==> src/rtl/alu_logic_collector_if.sv <==
// Bus bundle between the issuer/consumer and the logic-result collector.
interface alu_logic_collector_if #(
    parameter int unsigned WIDTH = 16,
    parameter int unsigned CNT_W = 16
);
    logic             in_valid;
    logic             in_ready;
    logic [1:0]       in_op;
    logic [WIDTH-1:0] xor_output;
    logic [WIDTH-1:0] xnor_output;
    logic             out_valid;
    logic             out_ready;
    logic [WIDTH-1:0] out_result;
    logic [3:0]       out_flags;
    logic [CNT_W-1:0] op_count;

    // Collector side
    modport slave (
        input  in_valid, in_op, xor_output, xnor_output, out_ready,
        output in_ready, out_valid, out_result, out_flags, op_count
    );

    // Issuer / consumer side
    modport master (
        output in_valid, in_op, xor_output, xnor_output, out_ready,
        input  in_ready, out_valid, out_result, out_flags, op_count
    );
endinterface

==> src/rtl/alu_logic_collector.sv <==
// Collects XOR/XNOR unit results one cycle after issue, attaches status flags and
// buffers them in a credit-protected FIFO with a ready/valid output.
module alu_logic_collector #(
    parameter int unsigned WIDTH = 16,
    parameter int unsigned DEPTH = 4,
    parameter int unsigned CNT_W = 16
) (
    input logic                  clk,
    input logic                  rst,
    alu_logic_collector_if.slave bus
);
    localparam int unsigned PTR_W = $clog2(DEPTH);
    localparam int unsigned OCC_W = PTR_W + 1;
    localparam int unsigned ENT_W = WIDTH + 4;

    logic             r_pend_v;
    logic [1:0]       r_pend_op;
    logic [PTR_W-1:0] r_wr_ptr;
    logic [PTR_W-1:0] r_rd_ptr;
    logic [OCC_W-1:0] r_count;
    logic [CNT_W-1:0] r_op_count;
    logic [ENT_W-1:0] r_mem [DEPTH];

    logic             w_in_ready;
    logic             w_issue;
    logic             w_capture;
    logic             w_pop;
    logic             w_out_valid;
    logic [OCC_W-1:0] w_credit;
    logic [WIDTH-1:0] w_result;
    logic             w_err;
    logic [3:0]       w_flags;
    logic [ENT_W-1:0] w_head;

    // Slots already claimed include the op still in flight through the logic units.
    assign w_credit    = r_count + OCC_W'(r_pend_v);
    assign w_in_ready  = !rst && (w_credit < OCC_W'(DEPTH));
    assign w_issue     = bus.in_valid && w_in_ready;
    assign w_capture   = r_pend_v;
    assign w_out_valid = (r_count != '0);
    assign w_pop       = w_out_valid && bus.out_ready;
    assign w_head      = r_mem[r_rd_ptr];

    // Select the unit output for the pending opcode and derive status flags.
    always_comb begin
        w_result = '0;
        w_err    = 1'b0;
        case (r_pend_op)
            2'b00:   w_result = bus.xor_output;
            2'b01:   w_result = bus.xnor_output;
            default: w_err    = 1'b1;
        endcase
        w_flags = {w_err, ^w_result, w_result[WIDTH-1], (w_result == '0)};
    end

    // Control state: pending-op tracker, FIFO pointers/occupancy, pop counter.
    always_ff @(posedge clk) begin
        if (rst) begin
            r_pend_v   <= 1'b0;
            r_pend_op  <= 2'b00;
            r_wr_ptr   <= '0;
            r_rd_ptr   <= '0;
            r_count    <= '0;
            r_op_count <= '0;
        end else begin
            r_pend_v <= w_issue;
            if (w_issue) begin
                r_pend_op <= bus.in_op;
            end
            if (w_capture) begin
                r_wr_ptr <= r_wr_ptr + PTR_W'(1);
            end
            if (w_pop) begin
                r_rd_ptr <= r_rd_ptr + PTR_W'(1);
            end
            case ({w_capture, w_pop})
                2'b10:   r_count <= r_count + OCC_W'(1);
                2'b01:   r_count <= r_count - OCC_W'(1);
                default: r_count <= r_count;
            endcase
            if (w_pop && (r_op_count != '1)) begin
                r_op_count <= r_op_count + CNT_W'(1);
            end
        end
    end

    // FIFO storage is unreset; reads are masked by out_valid.
    always_ff @(posedge clk) begin
        if (w_capture && !rst) begin
            r_mem[r_wr_ptr] <= {w_flags, w_result};
        end
    end

    assign bus.in_ready   = w_in_ready;
    assign bus.out_valid  = w_out_valid;
    assign bus.out_result = w_out_valid ? w_head[WIDTH-1:0] : '0;
    assign bus.out_flags  = w_out_valid ? w_head[ENT_W-1:WIDTH] : 4'b0000;
    assign bus.op_count   = r_op_count;
endmodule

==> src/flat_wrapper.sv <==
// flat-port wrapper written by rule: the top's interface ports become plain ports
module alu_logic_collector_flat 
#(
    parameter int unsigned WIDTH = 16,
    parameter int unsigned DEPTH = 4,
    parameter int unsigned CNT_W = 16
)
  (clk, rst, bus_in_valid, bus_in_op, bus_xor_output, bus_xnor_output, bus_out_ready, bus_in_ready, bus_out_valid, bus_out_result, bus_out_flags, bus_op_count);
  alu_logic_collector_if #(.WIDTH(WIDTH), .CNT_W(CNT_W)) bus_i ();
  input logic clk;
  input logic rst;
  input wire logic [$bits(bus_i.in_valid)-1:0] bus_in_valid;
  input wire logic [$bits(bus_i.in_op)-1:0] bus_in_op;
  input wire logic [$bits(bus_i.xor_output)-1:0] bus_xor_output;
  input wire logic [$bits(bus_i.xnor_output)-1:0] bus_xnor_output;
  input wire logic [$bits(bus_i.out_ready)-1:0] bus_out_ready;
  output wire logic [$bits(bus_i.in_ready)-1:0] bus_in_ready;
  output wire logic [$bits(bus_i.out_valid)-1:0] bus_out_valid;
  output wire logic [$bits(bus_i.out_result)-1:0] bus_out_result;
  output wire logic [$bits(bus_i.out_flags)-1:0] bus_out_flags;
  output wire logic [$bits(bus_i.op_count)-1:0] bus_op_count;
  assign bus_i.in_valid = bus_in_valid;
  assign bus_i.in_op = bus_in_op;
  assign bus_i.xor_output = bus_xor_output;
  assign bus_i.xnor_output = bus_xnor_output;
  assign bus_i.out_ready = bus_out_ready;
  assign bus_in_ready = bus_i.in_ready;
  assign bus_out_valid = bus_i.out_valid;
  assign bus_out_result = bus_i.out_result;
  assign bus_out_flags = bus_i.out_flags;
  assign bus_op_count = bus_i.op_count;
  alu_logic_collector #(.WIDTH(WIDTH), .DEPTH(DEPTH), .CNT_W(CNT_W)) u_core (.clk(clk), .rst(rst), .bus(bus_i));
endmodule
==> config.mk <==
export PLATFORM = asap7
export DESIGN_NAME = alu_logic_collector_flat
export DESIGN_NICKNAME = d
export VERILOG_FILES = /design/src/rtl/alu_logic_collector_if.sv /design/src/rtl/alu_logic_collector.sv /design/src/flat_wrapper.sv
export SDC_FILE = /design/constraint.sdc
export NUM_CORES = 1
export LEC_CHECK = 0
export ABC_AREA = 1
export CORE_ASPECT_RATIO = 0.5
export CORE_MARGIN = 2
export CORE_UTILIZATION = 32
export CORNER = BC
export DETAILED_ROUTE_END_ITERATION = 12
export DONT_BUFFER_PORTS = 1
export PLACE_DENSITY = 0.56
export SETUP_SLACK_MARGIN = 50.0
export SYNTH_ARGS = -nofsm -noshare
export SYNTH_HDL_FRONTEND = slang
export SYNTH_SLANG_ARGS = --single-unit
==> constraint.sdc <==
# times in ps, capacitances in fF
create_clock -name clk -period 216 [get_ports clk]
set_input_delay 10.8 -clock clk [delete_from_list [all_inputs] [get_ports clk]]
set_output_delay 10.8 -clock clk [all_outputs]
set_load 2 [all_outputs]
==> results.md, run 1 <==
- Wirelength per Cell: around 2.4 um
- 1st-iter DRT viols: between 100 and 150
- Total GRT Usage: between 5 and 6%
- Headroom to the max-slew limit: between 80% and 90%
- Final Max Slew Viols: 0
- Critical path data arrival time: approximately 260 ps
- Cell Chain, Critical Path: BUFx6f, BUFx12f, NAND3x2, NAND2x1, XNOR2x2, XOR2x1, XOR2x2, XOR2x1, AOI21x1
- Antenna Violating Nets Remaining: 0
- Post-synthesis cell count: ~620
- Rows: 41
- Post-Route WL: around 1.9 mm
- Vias in the first global route: around 5200
- CTS tree: built
- Slowest CP cell: DFFHQNx2
- Clock sinks: 104
- Vias per inst: 6.91
- Die W: between 20 and 30 um
- Die Area: about 400 um^2
- Pleak: between 70 and 80 nW
- Ratio of cells with drive above 1 in the final layout: between 30% and 40%
- Largest net degree at the start of global routing: 21
- Pre-antenna DRT Iters: 4
- R2R Path Start: u_core.r_pend_op[1]$_SDFFE_PP0P_
- Grt ovf: 0
- CTS buffer count: 9
- Remaining DRCs: 0
- Dpl ws: -6.80 ps
- Placed wire-length estimate: 1.19 mm
- HP Start: bus_xnor_output[2]
- Hold Path Cell Cnt: 4
- Synth warn: 1
- Status: complete, but fails checks
- RSZ-0062 raised after global routing: yes
- Layout Nets: 743
- Core ar.: between 200 and 250 um^2
- Post-layout util: between 40% and 50%
- Fmax: 4570 MHz
- Die H: around 15 um
- First-pass GRT wire length: between 2 and 3 mm
- Final Cycle Share: 101%
- CP most frequent cell: XOR2x1
- Yosys reg bits: roughly 100
- H-tree levels: 3
- Mean Syn Cell Area: about 0.13 um^2
- Fin. Hold Viols: 0
- Seq/Total Area, Yosys: approximately 37%
- Crit start category: register
- Clock tree root buffer cell: BUFx8
- Critical path origin: u_core.r_pend_op[1]$_SDFFE_PP0P_
- Bufs on Longest Clock Path: 2
- Commonest non-fill, non-tap cell in the layout: AO21x1
- Worst vdd ir: 0.0107 V
- Final setup margin: -2.81 ps
- Min Hold Slack: 1.66 ps
- Clock latency on the worst-skew pair: ~45 ps
- Worst Path Required: about 260 ps
- Netlist cell types: 29
- Area growth, synth to finish: 22.7%
- I/O pin count: 76
- Cell count along the critical path: 9
- Max-cap violations: 0
- Worst path top cell family by delay: XOR/XNOR gates
- Cell Pwr Density: approximately 38000 nW/um^2
- Antenna Cells: 0
- Critical setup path kind: register to register
- Setup violators final: 4
- Minimum clock period: 219 ps
- Failing checks: negative setup slack
- Commonest non-fill, non-tap cells in the layout: 152 x AO21x1, 102 x DFFHQNx1, 86 x NOR2x1
- Worst reg2reg path depth: 9
- Max FO, Critical Path: 6
- Worst-path clk slew: 17 ps
- Worst Setup End Kind: register
- HP Class: input pin to register
- Effective utilization at floorplan: about a third
- Mapped Nets: 653
- Clock skew: 3.14 ps
- Port Buffers: 0
- Worst path bufs/invs: 2
- Slowest Stage Delay on Critical Path: approximately 42 ps
- Cell area after synthesis: between 80 and 90 um^2
- Via Count: 5469
- Routability-driven placement congestion ratio: 0.526
- Slew @ Worst Pin: between 50 and 60 ps
cell families (layout without fill, tap and decap cells):
| family | Yosys count | in the layout | synth area share (%) |
|---|---|---|---|
| and+or+nand+nor | 199 | 201 | 26.8 |
| xor gates and xnor gates | 22 | 22 | 4.49 |
| DFF | 104 | 104 | 37.2 |
| buffers and inverters | 82 | 175 | 7.21 |
| AOI/OAI and AO/OA | 208 | 208 | 24.3 |
power breakdown:
part	internal, mW	leakage (nW)	switching [mW]	total, mW
sequential	1.11	15.9	0.148	1.26
combinational	0.991	52.2	0.966	1.96
clock	0.224	2.13	0.310	0.534
state kept, by name (all words and copies together) (netlist names), named ones only:
register and count:
u_core.r_wr_ptr 2, u_core.r_mem 76, u_core.r_pend_op 2, u_core.r_rd_ptr 2
u_core.bus.op_count 16, u_core.r_pend_v 1, u_core.r_count 3
routing by layer:
metal	wire length (um)	global-route usage [%]
M2	738	11.5
M3	891	10.8
M4	132	2.08
M5	108	2.28
M6	0	0
M7	0	0
cell usage after synthesis, drive strengths merged:
| master | n | area (um^2) |
|---|---|---|
| AND3 | 8 | 0.700 |
| XOR2 | 21 | 3.50 |
| NAND2 | 45 | 4.64 |
| INV | 42 | 2.00 |
| OAI21 | 5 | 0.583 |
| OA21 | 8 | 0.816 |
| AOI21 | 39 | 4.55 |
| OR4 | 5 | 0.510 |
| XNOR2 | 1 | 0.160 |
| OAI22 | 1 | 0.146 |
| AND5 | 1 | 0.117 |
| AO21 | 152 | 13.3 |
| NAND3 | 33 | 6.47 |
| AND2 | 16 | 1.40 |
| AND4 | 1 | 0.102 |
| OA211 | 2 | 0.233 |
| OA22 | 1 | 0.146 |
| BUF | 40 | 3.88 |
| NOR2 | 90 | 7.87 |
| DFFHQN | 104 | 30.3 |
per-stage QoR:
step | power, mW | cells | instance area, um^2 | setup TNS (ps)
after floorplan | 2.66 | 615 | 83.1 | -20.8
after global placement | 2.82 | 705 | 86.2 | -15.2
after detailed placement | 2.83 | 705 | 86.2 | -29.3
after CTS | 3.67 | 763 | 95.5 | -13.0
after global routing | 3.88 | 792 | 100 | -42.2
final | 3.75 | 792 | 100 | -8.25
final timing paths:
check                                          to  slack, ps
max                 u_core.r_mem[0][18]$_DFFE_PP_         -3
min reg2reg  u_core.bus.op_count[13]$_SDFFE_PP0P_         36
max reg2reg         u_core.r_mem[0][18]$_DFFE_PP_         -3
min                  u_core.r_mem[1][2]$_DFFE_PP_          2
worst min-delay path: cells and delay by family:
| family | cells | cell delay, ps |
|---|---|---|
| buffers and inverters | 1 | 15 |
| AND/OR/NAND/NOR | 2 | 17 |
| AO/OA/AOI/OAI | 1 | 15 |
repair_timing:
item	4_1_cts	5_1_grt
gates cloned	8	7
setup endpoints to repair	74	81
hold endpoints to repair	37	0
pin swaps	45	39
hold buffers	16	0
setup buffers	18	22
resized for setup	67	30
cell type report:
class | instances | area (um^2)
sequential | 104 | 30.4
tap | 82 | 2.39
clock buffer | 9 | 1.57
timing repair buffer | 116 | 13.7
fill | 1155 | 149
multi-input combinational | 431 | 48.4
timing repair inverter | 1 | 0.117
inverter | 42 | 2.19
clock inverter | 7 | 1.27
Note: power is estimated with default switching activity, not from simulation.
==> run 2, diff against run 1 <==
- CORE_ASPECT_RATIO: 0.5 -> 0.6
- PLACE_DENSITY: 0.56 -> 0.54
- RECOVER_POWER: unset -> 25
- clock period: 216 -> 270 ps (I/O delays scaled with it)
==> results.md, run 2 (same netlist as run 1, synthesis figures left out) <==
- Worst reg2reg path depth: 9 (unchanged)
- Final Cycle Share: 90.1% (-11 points)
- Critical path origin: u_core.r_pend_op[0]$_SDFFE_PP0P_
- Hold Path Cell Cnt: 4 (unchanged)
- Clock latency on the worst-skew pair: 52 ps (+7 ps)
- Critical path data arrival time: 281 ps (+21 ps)
- Fmax: 4110 MHz (-10%)
- Commonest non-fill, non-tap cells in the layout: 152 x AO21x1, 103 x DFFHQNx1, 90 x NOR2x1
- Critical setup path kind: register to register
- Sequential share of power: 36.4% (+2.8 points)
- Clock tree root buffer cell: BUFx4
- Total GRT Usage: 5.54% (+0.081 points)
- Top routing layer in use: M5
- Largest net degree at the start of global routing: 39 (+86%)
- Max FFs per register: 76 (unchanged)
- Status: finished, final reports clean
- Clock sinks: 104 (unchanged)
- Ratio of cells with drive above 1 in the final layout: 29.3% (-4.0 points)
- Cell Chain, Critical Path: BUFx2, BUFx12f, NAND3x1, NAND2x2, XNOR2x2, XOR2x1, XOR2x2, XOR2x1, AOI21x1
- Fin. Hold Viols: 0 (unchanged)
- Internal Power: 1.71 mW (-26%)
- Via Count: 5527 (+1.1%)
- Pleak: 62.1 nW (-12%)
- Routability-driven placement congestion ratio: 0.521 (-0.93%)
- M3 WL: 814 um (-8.6%)
- CTS tree: built
- 1st-iter DRT viols: 118 (+5.4%)
- Die Area: 402 um^2 (-0.88%)
- Cell count along the critical path: 9 (unchanged)
- Worst-path clk slew: 25 ps (+8 ps)
- R2r endpoint: u_core.r_mem[3][18]$_DFFE_PP_
- I/O pin count: 76 (unchanged)
- Vias per inst: 7.02 (+1.7%)
- Switching power: 1.05 mW (-26%)
- Bufs on Longest Clock Path: 2 (unchanged)
- Antenna Cells: 0 (unchanged)
- Core ar.: 249 um^2 (+0.26%)
- Post-DP Area: 81.8 um^2 (-5.1%)
- Antenna Violating Nets Remaining: 0 (unchanged)
- R2R Path Start: u_core.r_pend_op[0]$_SDFFE_PP0P_
- Area growth, synth to finish: 17.0%
- CP Capture Point: u_core.r_mem[3][18]$_DFFE_PP_
- First-pass GRT wire length: 2.81 mm (+1.8%)
- Max FO, Critical Path: 5 (-1)
- Minimum clock period: 243 ps (+24.5 ps)
- Slowest Stage Delay on Critical Path: 45 ps (+3 ps)
- Remaining DRCs: 0 (unchanged)
- Worst Setup End Kind: register
- Slowest CP cell: DFFHQNx1
- Crit start category: register
- Setup TNS: 0 ps (+8.25 ps)
- Worst Path Required: 308 ps (+50 ps)
- Slew @ Worst Pin: 122 ps (+71.3 ps)
- Die W: 24.6 um (-7.4%)
- Placed wire-length estimate: 1.30 mm (+9.4%)
- Commonest non-fill, non-tap cell in the layout: AO21x1
- Vias in the first global route: 5066 (-2.5%)
- Wirelength per Cell: 2.40 um (+1.4%)
- Fin area: 95.3 um^2 (-4.7%)
- Effective utilization at floorplan: 32.7% (-0.084 points)
- Die H: 16.4 um (+7.0%)
- Clock skew: 4.33 ps (+1.19 ps)
- Comb power frac: 48.4% (-3.8 points)
- HP Class: input pin to register
- Pre-antenna DRT Iters: 3 (-1)
- Layout Nets: 730 (-1.7%)
- H-tree levels: 3 (unchanged)
- Routed wl M4: 201 um (+52%)
- RSZ-0062 raised after global routing: yes
- CP most frequent cell: XOR2x1
- Rows: 45 (+9.8%)
- Post-Route WL: 1.89 mm (+0.80%)
- Worst path top cell family by delay: XOR/XNOR gates
- Final Max Slew Viols: 0 (unchanged)
- CTS buffer count: 9 (unchanged)
- Port Buffers: 0 (unchanged)
- Max-cap violations: 0 (unchanged)
- Grt ovf: 0 (unchanged)
- Clock Power Share: 15.2% (+1.0 points)
- Worst path bufs/invs: 2 (unchanged)
- Register name with the most flops: u_core.r_mem
- Sw Share: 38.0% (about the same)
- Setup violators final: 0 (-4)
- Headroom to the max-slew limit: 62.0% (-22 points)
- Cell Pwr Density: 29000 nW/um^2 (-23%)
- Worst vdd ir: 0.00747 V (-30%)
- R2R Setup Slk: 27 ps (+30 ps)
- Routed length on M2: 792 um (+7.3%)
-- run 2: cell types whose count changed in the layout (fill, tap and decap cells not counted), moves of 6 or more --
cell     change
NOR2x2       -6
BUFx6f      -23
BUFx8        -9
NAND3x2      +8
NAND2x1     +13
BUFx2       +39
NAND3x1      -8
BUFx3       -21
NAND2x2     -13
BUFx4        +9
-- run 2: timing repair --
action / in CTS / in global routing
endpoints found under the hold margin: 91 / 0
setup buffers: 25 / 9
hold buffers: 48 / 0
gates cloned: 5 / 2
setup endpoints to repair: 39 / 16
pin swaps: 19 / 10
resized for setup: 34 / 27
-- run 2: worst min-delay path by stage --
| stage | endpoint | start | slack [ps] |
|---|---|---|---|
| after detailed placement | u_core.bus.op_count[4]$_SDFFE_PP0P_ | rst | 11 |
| after global routing | u_core.r_mem[3][2]$_DFFE_PP_ | bus_xor_output[2] | 1 |
| after CTS | u_core.r_mem[3][2]$_DFFE_PP_ | bus_xor_output[2] | 0.5 |
| after global placement | u_core.bus.op_count[4]$_SDFFE_PP0P_ | rst | 11 |
| after floorplan | u_core.r_pend_v$_SDFF_PP0_ | bus_in_valid | 29 |
| final | u_core.r_pend_v$_SDFF_PP0_ | bus_in_valid | 3 |
-- run 2: cell type report --
| class | count | area [um^2] |
|---|---|---|
| clock buffer | 12 | 1.87 |
| multi-input combinational | 429 | 47.2 |
| inverter | 42 | 2.06 |
| tap | 90 | 2.62 |
| timing repair inverter | 2 | 0.306 |
| timing repair buffer | 104 | 9.96 |
| clock inverter | 4 | 0.875 |
| fill | 1165 | 154 |
| sequential | 104 | 30.3 |
-- run 2: power groups by stage --
stage | Clock (mW) | Sequential, mW | Combinational (mW)
after CTS | 0.425 | 1.01 | 1.30
after detailed placement | 0 | 1.03 | 1.18
after global routing | 0.439 | 1.02 | 1.41
final | 0.421 | 1.01 | 1.34
after global placement | 0 | 1.03 | 1.16
after floorplan | 0 | 1.02 | 1.08
-- run 2: per-stage QoR --
step | cells | worst slack (ps) | power, mW | utilization [%] | hold WS, ps
after floorplan | 615 | 48.8 | 2.10 | - | 28.9
after global placement | 682 | 29.5 | 2.19 | 32.8 | 10.6
after detailed placement | 682 | 26.2 | 2.21 | 32.8 | 10.8
after CTS | 776 | 46.6 | 2.73 | 37.2 | 0.484
after global routing | 787 | 21.4 | 2.86 | 38.2 | 1.44
final | 787 | 26.7 | 2.76 | 38.2 | 2.75
-- run 2: worst register-to-register path, stage delays in order, from the launching register on --
cell      delay [ps]
DFFHQNx1          45
BUFx2             35
BUFx12f           24
NAND3x1           12
NAND2x2           13
XNOR2x2           27
XOR2x1            18
XOR2x2            21
XOR2x1            23
AOI21x1           12
-- run 2: layer usage --
metal  vias to the layer above  global-route usage (%)
M1                        2157                       -
M2                        3024                    12.6
M3                         281                    9.94
M4                          65                    2.93
M5                           0                    1.66
M6                           0                       0
M7                           -                       0
==> run 3, diff against run 2 <==
- CORE_UTILIZATION: 32 -> 50
- CTS_BUF_LIST: unset -> BUFx4_ASAP7_75t_R
- PLACE_DENSITY: 0.54 -> 0.74
==> results.md, run 3 (same netlist as run 1, synthesis figures left out) <==
- Status: finished, final reports clean
- Minimum clock period: 229 ps (-14.1 ps)
- Grt ovf: 0 (unchanged)
- First-pass GRT wire length: 2.75 mm (-1.9%)
- Register name with the most flops: u_core.r_mem
- Area growth, synth to finish: 13.3%
- Sequential share of power: 38.6% (+2.2 points)
- Antenna Cells: 0 (unchanged)
- Fin. Hold Viols: 0 (unchanged)
- Vias per inst: 7.29 (+3.7%)
- Largest net degree at the start of global routing: 39 (unchanged)
- Bufs on Longest Clock Path: 2 (unchanged)
- Cell Pwr Density: 28300 nW/um^2 (-2.4%)
- Tot Pwr: 2.61 mW (-5.5%)
- HP Start: bus_xor_output[3]
- Final Cycle Share: 84.9% (-5.2 points)
- Worst path bufs/invs: 2 (unchanged)
- Headroom to the max-slew limit: 58.9% (-3.1 points)
- Final Max Slew Viols: 0 (unchanged)
- Slowest CP cell: DFFHQNx1
- Worst Setup End Kind: register
- Internal Power: 1.58 mW (-7.5%)
- Fmax: 4360 MHz (+6.1%)
- R2R Path Start: u_core.r_pend_op[0]$_SDFFE_PP0P_
- Total GRT Usage: 7.53% (+2.0 points)
- Crit start category: register
- Die Area: 284 um^2 (-29%)
- Area of the multi-input gates: 47.1 um^2 (-0.34%)
- Cell Chain, Critical Path: BUFx10, INVx8, NAND3x2, NAND2x2, XNOR2x2, XOR2x1, XOR2x2, XOR2x1, AOI21x1
- Final setup margin: 40.8 ps (+14.1 ps)
- Comb power frac: 49.7% (+1.3 points)
- Commonest non-fill, non-tap cells in the layout: 152 x AO21x1, 103 x DFFHQNx1, 90 x NOR2x1
- Sw Share: 39.3% (+1.4 points)
- Critical path data arrival time: 266 ps (-15 ps)
- Worst Path Required: 307 ps (about the same)
- Hold Path Cell Cnt: 4 (unchanged)
- Max FO, Critical Path: 6 (+1)
- I/O pin count: 76 (unchanged)
- Storage cell area: 30.3 um^2 (unchanged)
- Core ar.: 160 um^2 (-36%)
- Max-cap violations: 0 (unchanged)
- Slowest Stage Delay on Critical Path: 46 ps (+2 ps)
- Ratio of cells with drive above 1 in the final layout: 28.7% (-0.53 points)
- Layout Nets: 722 (-1.1%)
- Clock Power Share: 11.7% (-3.5 points)
- Via Count: 5544 (+0.31%)
- Critical setup path kind: register to register
- R2r endpoint: u_core.r_mem[0][18]$_DFFE_PP_
- Worst vdd ir: 0.00795 V (+6.4%)
- Placed wire-length estimate: 1.18 mm (-9.2%)
- R2R Setup Slk: 41 ps (+14 ps)
- Dpl ws: 31.4 ps (+5.23 ps)
- Setup TNS: 0 ps (unchanged)
- Post-DP Area: 81.3 um^2 (-0.64%)
- 1st-iter DRT viols: 117 (-0.85%)
- Worst-path clk slew: 23 ps (-2 ps)
- Clock latency on the worst-skew pair: 51 ps (about the same)
- Clock tree root buffer cell: BUFx4
- RSZ-0062 raised after global routing: yes
- CP most frequent cell: XOR2x1
- Rows: 36 (-20%)
- Clock skew: 3.88 ps (-0.454 ps)
- Vias in the first global route: 5181 (+2.3%)
- Slew @ Worst Pin: 131 ps (+9.91 ps)
- WHS Endpoint: u_core.r_mem[1][3]$_DFFE_PP_
- Die H: 13.9 um (-15%)
- Fillers: 742 (-36%)
- CTS tree: built
- Routability-driven placement congestion ratio: 0.554 (+6.2%)
- Switching power: 1.03 mW (-2.1%)
- Wirelength per Cell: 2.33 um (-2.6%)
- Effective utilization at floorplan: 51.0% (+18 points)
- Pleak: 59.5 nW (-4.2%)
- Worst reg2reg path depth: 9 (unchanged)
- Fin area: 92.2 um^2 (-3.2%)
- Worst path top cell family by delay: XOR/XNOR gates
- Remaining DRCs: 0 (unchanged)
- Post-Route WL: 1.78 mm (-5.8%)
- Cell count along the critical path: 9 (unchanged)
- Min Hold Slack: 1.83 ps (-0.925 ps)
- Max FFs per register: 76 (unchanged)
- Clock sinks: 104 (unchanged)
- Die W: 20.5 um (-17%)
- CTS buffer count: 9 (unchanged)
- H-tree levels: 3 (unchanged)
- Pre-antenna DRT Iters: 4 (+1)
- Setup violators final: 0 (unchanged)
- Commonest non-fill, non-tap cell in the layout: AO21x1
- Port Buffers: 0 (unchanged)
- Antenna Violating Nets Remaining: 0 (unchanged)
- HP Class: input pin to register
-- run 3: cell types whose count changed in the layout (fill, tap and decap cells not counted), moves of 4 or more --
cell | before | now
NAND2x2 | 12 | 16
BUFx2 | 55 | 62
NAND2x1 | 33 | 29
BUFx3 | 34 | 16
-- run 3: worst reg2reg max path, stage delays in order, from the launching register on --
cell	delay, ps
DFFHQNx1	46
BUFx10	28
INVx8	19
NAND3x2	10
NAND2x2	11
XNOR2x2	28
XOR2x1	18
XOR2x2	22
XOR2x1	23
AOI21x1	12
-- run 3: what timing repair did --
action / 4_1_cts / 5_1_grt
hold buffers: 59 / 0
gates cloned: 7 / 1
resized for setup: 33 / 19
setup buffers: 12 / 4
pin swaps: 6 / 2
hold endpoints to repair: 93 / 0
setup endpoints to repair: 29 / 28
-- run 3: cell type report --
cell class / instances / share of cell area (%)
Multi-Input combinational cell: 429 / 51.0
Sequential cell: 104 / 32.9
Timing Repair Buffer: 96 / 9.56
Tap cell: 72 / 2.28
Inverter: 42 / 2.26
Clock buffer: 9 / 0.996
Clock inverter: 7 / 0.616
Timing Repair inverter: 2 / 0.364
-- run 3: worst max-delay path by stage --
stage                                           startpoint                             to  slack (ps)
after floorplan           u_core.r_pend_op[0]$_SDFFE_PP0P_  u_core.r_mem[0][18]$_DFFE_PP_          49
after global placement    u_core.r_pend_op[0]$_SDFFE_PP0P_  u_core.r_mem[0][18]$_DFFE_PP_          33
after detailed placement  u_core.r_pend_op[0]$_SDFFE_PP0P_  u_core.r_mem[0][18]$_DFFE_PP_          31
after CTS                 u_core.r_pend_op[0]$_SDFFE_PP0P_  u_core.r_mem[0][18]$_DFFE_PP_          46
after global routing      u_core.r_pend_op[0]$_SDFFE_PP0P_  u_core.r_mem[0][18]$_DFFE_PP_          38
final                     u_core.r_pend_op[0]$_SDFFE_PP0P_  u_core.r_mem[0][18]$_DFFE_PP_          41
-- run 3: power groups by stage --
| stage | clock network (mW) | logic (mW) | registers (mW) |
|---|---|---|---|
| 2_1_floorplan | 0 | 1.08 | 1.02 |
| 3_3_place_gp | 0 | 1.14 | 1.03 |
| 3_5_place_dp | 0 | 1.15 | 1.03 |
| 4_1_cts | 0.308 | 1.27 | 1.01 |
| 5_1_grt | 0.325 | 1.36 | 1.02 |
| 6_report | 0.305 | 1.30 | 1.01 |
-- run 3: metal layers --
| layer | global-route usage [%] | wire, um |
|---|---|---|
| M5 | 1.41 | 47 |
| M6 | 0.0855 | 0 |
| M3 | 13.2 | 787 |
| M4 | 4.42 | 260 |
| M7 | 0 | 0 |
| M2 | 17.9 | 682 |
-- run 3: stage by stage --
stage / util, % / instances
global placement: 50.9 / 662
finish: 57.8 / 761
detailed placement: 50.9 / 662
floorplan: - / 615
CTS: 56.9 / 756
global route: 57.8 / 761
